**src/rtl/result_to_display.sv**
```systemverilog
// result_to_display
//   Converts a 27-bit unsigned binary result into eight BCD digits using a
//   serial double-dabble loop, then writes the digits to the display stage
//   one position per cycle, from units (pos 0) up to the most significant
//   digit (pos 7). If the value is above 99_999_999, the conversion is skipped
//   and eight zeros are written with ovf raised.
//
// Ports
//   clock  : single clock, rising edge
//   reset  : asynchronous, active-low reset
//   start  : convert/display request, sampled only while idle
//   value  : unsigned binary result to display (27 bits)
//   busy   : high whenever the block is not idle
//   done   : one-cycle pulse after the last digit write
//   ovf    : value exceeded eight decimal digits; held until the next start
//   dig    : BCD digit being written, 0 when not writing
//   pos    : digit position being written, IDLE_POS when not writing
module result_to_display #(
  parameter logic [3:0] IDLE_POS = 4'd15
) (
  input  logic        clock,
  input  logic        reset,
  input  logic        start,
  input  logic [26:0] value,
  output logic        busy,
  output logic        done,
  output logic        ovf,
  output logic [3:0]  dig,
  output logic [3:0]  pos
);

  typedef enum logic [1:0] {
    IDLE  = 2'd0,
    CONV  = 2'd1,
    WRITE = 2'd2
  } state_t;

  localparam logic [26:0] MAX_DEC   = 27'd99_999_999;
  localparam logic [4:0]  LAST_STEP = 5'd26;
  localparam logic [2:0]  LAST_IDX  = 3'd7;

  state_t      state;
  state_t      state_nxt;
  logic [26:0] bin;
  logic [31:0] bcd;
  logic [4:0]  step;
  logic [2:0]  idx;
  logic        value_ovf;

  // Add 3 to every nibble that is 5 or more, so the following left shift
  // carries correctly into the next decimal digit.
  function automatic logic [31:0] dabble_adjust(input logic [31:0] b);
    logic [31:0] r;
    r = b;
    for (int i = 0; i < 8; i++) begin
      if (b[4*i +: 4] >= 4'd5)
        r[4*i +: 4] = b[4*i +: 4] + 4'd3;
    end
    return r;
  endfunction

  assign value_ovf = (value > MAX_DEC);

  always_ff @(posedge clock or negedge reset) begin
    if (!reset)
      state <= IDLE;
    else
      state <= state_nxt;
  end

  always_comb begin
    state_nxt = state;
    case (state)
      IDLE:    if (start) state_nxt = value_ovf ? WRITE : CONV;
      CONV:    if (step == LAST_STEP) state_nxt = WRITE;
      WRITE:   if (idx == LAST_IDX) state_nxt = IDLE;
      default: state_nxt = IDLE;
    endcase
  end

  always_ff @(posedge clock or negedge reset) begin
    if (!reset) begin
      bin  <= '0;
      bcd  <= '0;
      step <= '0;
      idx  <= '0;
      ovf  <= 1'b0;
      done <= 1'b0;
    end else begin
      done <= (state == WRITE) && (idx == LAST_IDX);
      case (state)
        IDLE: begin
          if (start) begin
            bin  <= value;
            bcd  <= '0;
            step <= '0;
            idx  <= '0;
            ovf  <= value_ovf;
          end
        end
        CONV: begin
          // One double-dabble step: adjust, then shift {bcd, bin} left.
          {bcd, bin} <= {dabble_adjust(bcd), bin} << 1;
          step       <= step + 5'd1;
        end
        WRITE: begin
          idx <= idx + 3'd1;
        end
        default: ;
      endcase
    end
  end

  // Outputs come from registered state only; start/value never reach them.
  always_comb begin
    busy = (state != IDLE);
    dig  = 4'd0;
    pos  = IDLE_POS;
    if (state == WRITE) begin
      pos = {1'b0, idx};
      dig = bcd[{idx, 2'b00} +: 4];
    end
  end

endmodule

```
**config.mk**
```make
export PLATFORM = ihp-sg13g2
export DESIGN_NAME = result_to_display
export DESIGN_NICKNAME = d
export VERILOG_FILES = /design/src/rtl/result_to_display.sv
export SDC_FILE = /design/constraint.sdc
export NUM_CORES = 1
export LEC_CHECK = 0
export ABC_AREA = 1
export BUFFER_PORTS_ARGS = -buffer_cell sg13g2_buf_1
export CORE_MARGIN = 25
export CORE_UTILIZATION = 60
export CTS_BUF_LIST = sg13g2_buf_4
export DETAILED_ROUTE_END_ITERATION = 8
export PLACE_DENSITY = 0.92
export SYNTH_ARGS = -nofsm -noshare
export SYNTH_HDL_FRONTEND = slang
export SYNTH_SLANG_ARGS = --single-unit
export TNS_END_PERCENT = 30
```
**constraint.sdc**
```tcl
create_clock -name clock -period 1.5 [get_ports clock]
set_clock_uncertainty 0.2 [all_clocks]
set_input_delay 0.075 -clock clock [delete_from_list [all_inputs] [get_ports clock]]
set_output_delay 0.075 -clock clock [all_outputs]
set_load 0.01 [all_outputs]
```
==> flow_metrics.env, run 1 <==
export IMPL_outcome="complete, but fails checks"
export IMPL_failed_checks="fanout limit"
export IMPL_synth_cell_types=22
export IMPL_die_area_sq_um=25300
export IMPL_grt_usage=0.0800
export IMPL_gp_congestion=0.501
export IMPL_power_density_nw_per_um2=807
export IMPL_syn_to_final_growth_pct=16.6
export IMPL_synth_top_area_cell="dfrbpq_1"
export IMPL_arrival_ns=1.14
export IMPL_synth_nets=522
export IMPL_drive_gt1_frac=0.0955
export IMPL_num_rows=28
export IMPL_synth_seq_area_share=0.488
export IMPL_yosysTopAreaCellShare=0.488
export IMPL_grt_pass1_vias=3811
export IMPL_via_per_inst=6.16
export IMPL_cts_sinks=71
export IMPL_p_comb_frac=0.327
export IMPL_fmax_ghz=0.707
export IMPL_ff2ff_path_depth=7
export IMPL_clk_path_buf_depth=2
export IMPL_start_kind="flop"
export IMPL_finalSetupViolCount=0
export IMPL_num_vias=3809
export IMPL_route_detailed_drc=0
export IMPL_final_util=0.724
export IMPL_dr_pass1_iters=4
export IMPL_die_h_microns=159
export IMPL_worst_slew_pin_slew_ns=0.258
export IMPL_crit_type="reg2out"
export IMPL_portBuffers=40
export IMPL_final_cell_mix="o21ai_1, buf_1, a21oi_1, dfrbpq_1"
export IMPL_clkPwrFrac=0.131
export IMPL_clockRootBuffer="buf_4"
export IMPL_drv_fanout=1
export IMPL_ant_nets=0
export IMPL_cp_max_fo=6
export IMPL_layout_cells_most_common="o21ai_1"
export IMPL_hold_path_depth=2
export IMPL_drv_slew=0
export IMPL_drv_cap=0
export IMPL_dieWidth_microns=159
export IMPL_whs_ns=0.104
export IMPL_detail_route_wl_per_cell_microns=23.7
export IMPL_pwr_share_seq=0.542
export IMPL_yosysWarnings=1
export IMPL_holdPathEnd="bcd[6]$_DFFE_PN0P_"
export IMPL_min_period_ns=1.41
export IMPL_pre_cts_slack_ns=0.122
export IMPL_num_io_pins=41
export IMPL_nets=641
export IMPL_syn_area_per_cell_sq_um=14.5
export IMPL_antenna_found_initial=0
export IMPL_power_leakage_nw=253
export IMPL_grt_first_pass_wirelength_microns=23800
export IMPL_synthCells=492
export IMPL_numCtsBuffers=17
export IMPL_insertion_delay_ns=0.28
export IMPL_hold_path_class="reg2reg"
export IMPL_htree_levels=4
export IMPL_reg2reg_from="state[1]$_DFFE_PN0P_"
export IMPL_r2r_setup_slack_ns=0.14
export IMPL_dp_hpwl_microns=10600
export IMPL_ys_ff_latch=71
export IMPL_start_util=0.621
export IMPL_end_kind="primary output"
export IMPL_placedCellCount=557
export IMPL_finalWirelength_microns=14700
export IMPL_diodes=0
export IMPL_slew_headroom=0.897
export IMPL_p_sw_mw=2.06
export IMPL_cts_tree="built"
export IMPL_synthesis_area_sq_um=7130
export IMPL_synth_area_leaders="dfrbpq_1, o21ai_1, a21oi_1"
export IMPL_fin_cells=618
export IMPL_peakVddDrop_uv=9350
export IMPL_rsz0062_at_grt="yes"
export IMPL_grt_overflow=0
export IMPL_worstPathRequired_ns=1.22
export IMPL_taps=0
export IMPL_fin_crit_sh=0.943
export IMPL_drtIter0Drc=257
export IMPL_finalHoldViolations=0
export IMPL_grt_max_degree=17
export IMPL_switching_share=0.307
export IMPL_reg2reg_to="bcd[26]$_DFFE_PN0P_"
export IMPL_setup_slack_ns=0.0853
export IMPL_clkTransAtPathRegs_ns=0.04
export IMPL_hp_start="bcd[6]$_DFFE_PN0P_"
export IMPL_p_int_mw=4.65
export IMPL_core_region_area_sq_um=11500
[worst max-delay path, stage by stage (launching register included)]
cell and delay (ns):
dfrbpq_2 0.25, inv_4 0.06, buf_1 0.11, a21oi_1 0.12, o21ai_1 0.07, a21oi_1 0.07, or2_1 0.09, buf_1 0.09
[flip-flops by register name (all words and copies together), names as in the netlist]
signal and flops:
done 1, step 5, bin 27, idx 3
bcd 32, ovf 1, state 2
[synth_stat cells]
cell	instances
xnor2_1	8
nor2b_1	7
nor3_1	2
buf_2	10
o21ai_1	83
nand2b_1	20
nand2_2	9
nand4_1	2
nor2_1	48
inv_2	4
or2_1	4
nand2_1	62
a21oi_1	69
buf_4	5
a22oi_1	9
dfrbpq_1	71
nand3_1	10
nor2_2	6
inv_4	3
buf_8	7
a21oi_2	1
inv_1	52
[power by group through the flow]
stage	logic [mW]	registers (mW)	clock network (mW)
3_5_place_dp	2.06	3.65	0
4_1_cts	2.14	3.63	0.893
3_3_place_gp	1.94	3.63	0
5_1_grt	2.43	3.68	0.965
6_report	2.19	3.63	0.879
2_1_floorplan	1.66	3.57	0
[cells by family after synthesis]
family                    count (synthesis)  synth area share
AOI/OAI and AO/OA                       162             0.209
xor gates and xnor gates                  8            0.0163
buffers and inverters                    81            0.0944
DFF                                      71             0.488
and+or+nand+nor                         170             0.193
[what timing repair did]
item	in CTS	in global routing
cloned	0	0
endpoints found under the hold margin	34	0
hold buffers	30	0
setup endpoints to repair	4	4
setup buffers	0	5
gates resized for setup	3	3
pin swaps	1	2
[metal layers]
layer | global-route usage | wire (microns) | vias to the layer above | part of all wire
Metal1 | - | - | 1912 | -
Metal2 | 0.209 | 7770 | 1763 | 0.53
Metal3 | 0.119 | 6120 | 134 | 0.42
Metal4 | 0.00315 | 763 | 0 | 0.052
Metal5 | 0 | 0 | - | 0
[layout make-up]
type | instances | area, sq um
multi-input combinational | 340 | 2980
timing repair buffer | 122 | 1210
clock buffer | 17 | 247
inverter | 59 | 345
sequential | 71 | 3480
fill | 516 | 3170
clock inverter | 9 | 49.0
[worst max path at each step]
stage | cells after the start | from | endpoint | slack [ns]
after floorplan | 7 | state[1]$_DFFE_PN0P_ | state[1]$_DFFE_PN0P_ | 0.47
after global placement | 7 | state[1]$_DFFE_PN0P_ | bcd[25]$_DFFE_PN0P_ | 0.21
after detailed placement | 7 | state[1]$_DFFE_PN0P_ | bcd[26]$_DFFE_PN0P_ | 0.12
after CTS | 7 | idx[0]$_DFFE_PN0P_ | dig[0] | 0.009
after global routing | 6 | idx[1]$_DFFE_PN0P_ | dig[0] | -0.006
final | 7 | idx[0]$_DFFE_PN0P_ | dig[3] | 0.09
[through the flow]
| stage | setup TNS, ns | instance area, sq um | power [mW] |
|---|---|---|---|
| 2_1_floorplan | 0 | 7130 | 5.23 |
| 3_3_place_gp | 0 | 7480 | 5.57 |
| 3_5_place_dp | 0 | 7480 | 5.71 |
| 4_1_cts | 0 | 8270 | 6.66 |
| 5_1_grt | -0.0158 | 8310 | 7.07 |
| 6_report | 0 | 8310 | 6.71 |
Power figures use the tool's default switching activity.
==> run 2: changes to the inputs <==
--- a/config.mk
+++ b/config.mk
@@ -7,11 +7,12 @@
 export LEC_CHECK = 0
 export ABC_AREA = 1
 export BUFFER_PORTS_ARGS = -buffer_cell sg13g2_buf_1
-export CORE_MARGIN = 25
+export CORE_MARGIN = 24
 export CORE_UTILIZATION = 60
 export CTS_BUF_LIST = sg13g2_buf_4
 export DETAILED_ROUTE_END_ITERATION = 8
 export PLACE_DENSITY = 0.92
+export SETUP_SLACK_MARGIN = 0.15
 export SYNTH_ARGS = -nofsm -noshare
 export SYNTH_HDL_FRONTEND = slang
 export SYNTH_SLANG_ARGS = --single-unit
==> run 2 against run 1 <==
Compared with the run above:
- the run still ends with fanout limit unresolved
- setup slack gained 0.0091 ns
- die area shrank 2.5%
- first-iteration DRC count grew 29%
- core utilization grew 1.5 points
- global-route usage grew 0.46 points
- sequential cell count is the same
- critical path depth is the same
- clock-buffer cell count is the same
- non-clock buffer count grew 14
- maximum frequency grew 0.65%
- routed wire length grew 2.5%
- via count grew 3.4%
- largest cell class unchanged
==> flow_metrics.env, run 2 (synthesized netlist as in run 1, its figures left out) <==
export IMPL_route_detailed_drc=0
export IMPL_drv_slew=0
export IMPL_power_density_nw_per_um2=807
export IMPL_hp_start="bin[26]$_DFFE_PN0P_"
export IMPL_failed_checks="fanout limit"
export IMPL_dr_pass1_iters=5
export IMPL_drive_gt1_frac=0.108
export IMPL_dr_max_layer_used="Metal5"
export IMPL_hold_path_class="reg2reg"
export IMPL_detail_route_wl_per_cell_microns=23.8
export IMPL_ff2ff_path_depth=8
export IMPL_metal3_length_microns=6130
export IMPL_ant_nets=0
export IMPL_power_leakage_nw=246
export IMPL_cpMostUsedCell="a21oi_1"
export IMPL_die_h_microns=157
export IMPL_cts_sinks=71
export IMPL_insertion_delay_ns=0.28
export IMPL_dp_hpwl_microns=10600
export IMPL_layout_cells_most_common="buf_1"
export IMPL_final_cell_mix="buf_1, o21ai_1, dfrbpq_1"
export IMPL_peakVddDrop_uv=11900
export IMPL_crit_slowest_cell="dfrbpq_2"
export IMPL_hold_path_depth=2
export IMPL_numCtsBuffers=17
export IMPL_core_region_area_sq_um=11500
export IMPL_worstPathRequired_ns=1.22
export IMPL_finalHoldViolations=0
export IMPL_diodes=0
export IMPL_grt_max_degree=17
export IMPL_drv_fanout=1
export IMPL_gp_congestion=0.515
export IMPL_num_io_pins=41
export IMPL_taps=0
export IMPL_route_metal4_wl_microns=992
export IMPL_crit_type="reg2out"
export IMPL_fin_crit_sh=0.937
export IMPL_start_kind="flop"
export IMPL_grt_pass1_vias=3697
export IMPL_num_rows=28
export IMPL_end_kind="primary output"
export IMPL_grt_first_pass_wirelength_microns=23400
export IMPL_portBuffers=40
export IMPL_num_fill_cells=502
export IMPL_finalSetupViolCount=0
export IMPL_htree_levels=4
export IMPL_clockRootBuffer="buf_4"
export IMPL_rsz0062_at_grt="yes"
export IMPL_worst_slew_pin_slew_ns=0.289
export IMPL_grt_overflow=0
export IMPL_r2r_setup_slack_ns=0.18
export IMPL_max_stage_delay_ns=0.25
export IMPL_clk_path_buf_depth=2
export IMPL_drtIter0Drc=331
export IMPL_start_util=0.618
export IMPL_outcome="complete, but fails checks"
export IMPL_reg2reg_from="state[1]$_DFFE_PN0P_"
export IMPL_grt_usage=0.0846
export IMPL_largestRegisters="bcd x32, bin x27, step x5"
export IMPL_via_per_inst=6.23
export IMPL_slew_headroom=0.885
export IMPL_fmax_ghz=0.711
export IMPL_holdPathEnd="bcd[0]$_DFFE_PN0P_"
export IMPL_syn_to_final_growth_pct=19.5
export IMPL_clkTransAtPathRegs_ns=0.05
export IMPL_worstPathCellList="inv_4 > buf_8 > a21oi_1 > o21ai_1 > a21oi_1 > or2_1 > buf_2"
export IMPL_arrival_ns=1.13
export IMPL_setup_tns_ns=0
export IMPL_antenna_found_initial=0
export IMPL_dieWidth_microns=157
export IMPL_finalWirelength_microns=15000
export IMPL_cp_max_fo=8
export IMPL_final_util=0.739
export IMPL_cts_tree="built"
export IMPL_num_vias=3939
export IMPL_drv_cap=0
export IMPL_regMostFlops="bcd"
export IMPL_largest_register_ffs=32
export IMPL_reg2reg_to="bin[22]$_DFFE_PN0P_"
export IMPL_die_area_sq_um=24700
export IMPL_nets=655
export IMPL_min_period_ns=1.41
export IMPL_wl_metal2_microns=7870
## run 2: what timing repair did
action	4_1_cts	5_1_grt
pin swaps	3	6
gates resized for setup	16	18
hold endpoints to repair	36	0
setup buffers	8	3
endpoints found under the setup margin	4	34
hold buffers	29	0
## run 2: worst max-delay path by stage
| stage | startpoint | endpoint | slack (ns) | cells after the start |
|---|---|---|---|---|
| finish | idx[0]$_DFFE_PN0P_ | dig[1] | 0.09 | 7 |
| global route | idx[0]$_DFFE_PN0P_ | dig[1] | 0.02 | 7 |
| CTS | idx[0]$_DFFE_PN0P_ | dig[0] | 0.14 | 6 |
| detailed placement | state[1]$_DFFE_PN0P_ | bcd[22]$_DFFE_PN0P_ | 0.19 | 7 |
| global placement | state[1]$_DFFE_PN0P_ | bcd[29]$_DFFE_PN0P_ | 0.24 | 7 |
| floorplan | state[1]$_DFFE_PN0P_ | state[1]$_DFFE_PN0P_ | 0.47 | 7 |
## run 2: metrics by stage
| stage | area, sq um | total power [mW] | hold slack (ns) | setup slack (ns) | cells |
|---|---|---|---|---|---|
| 2_1_floorplan | 7130 | 5.23 | -0.0280 | 0.468 | 492 |
| 3_3_place_gp | 7520 | 5.57 | 0.0606 | 0.245 | 566 |
| 3_5_place_dp | 7520 | 5.70 | 0.0704 | 0.190 | 566 |
| 4_1_cts | 8400 | 6.71 | 0.0918 | 0.142 | 629 |
| 5_1_grt | 8530 | 7.25 | 0.101 | 0.0194 | 632 |
| 6_report | 8530 | 6.88 | 0.0936 | 0.0944 | 632 |
## run 2: area by class of cell
class                   count  area (sq um)  share of cell area
flip-flops and latches     71          3480               0.409
multi-input cells         340          3020               0.355
repair buffers            136          1380               0.162
inverters                  59           345              0.0404
clock buffers              17           247              0.0289
clock inverters             9          49.0             0.00575
## run 2: per-layer routing
metal   vias up  GRT usage
Metal4        4    0.00150
Metal2     1788      0.228
Metal1     1948          -
Metal3      199      0.121
Metal5        -          0
## run 2: worst max-delay path, delay by kind of cell (launching register included)
kind | cells | cell delay, ns
DFF | 1 | 0.25
buffers and inverters | 3 | 0.23
AOI/OAI and AO/OA | 3 | 0.27
and+or+nand+nor | 1 | 0.10
## run 2: where the power goes
| group | switching [mW] | internal (mW) |
|---|---|---|
| Combinational | 1.41 | 0.952 |
| Clock | 0.449 | 0.430 |
| Sequential | 0.258 | 3.38 |
| Total | 2.11 | 4.76 |
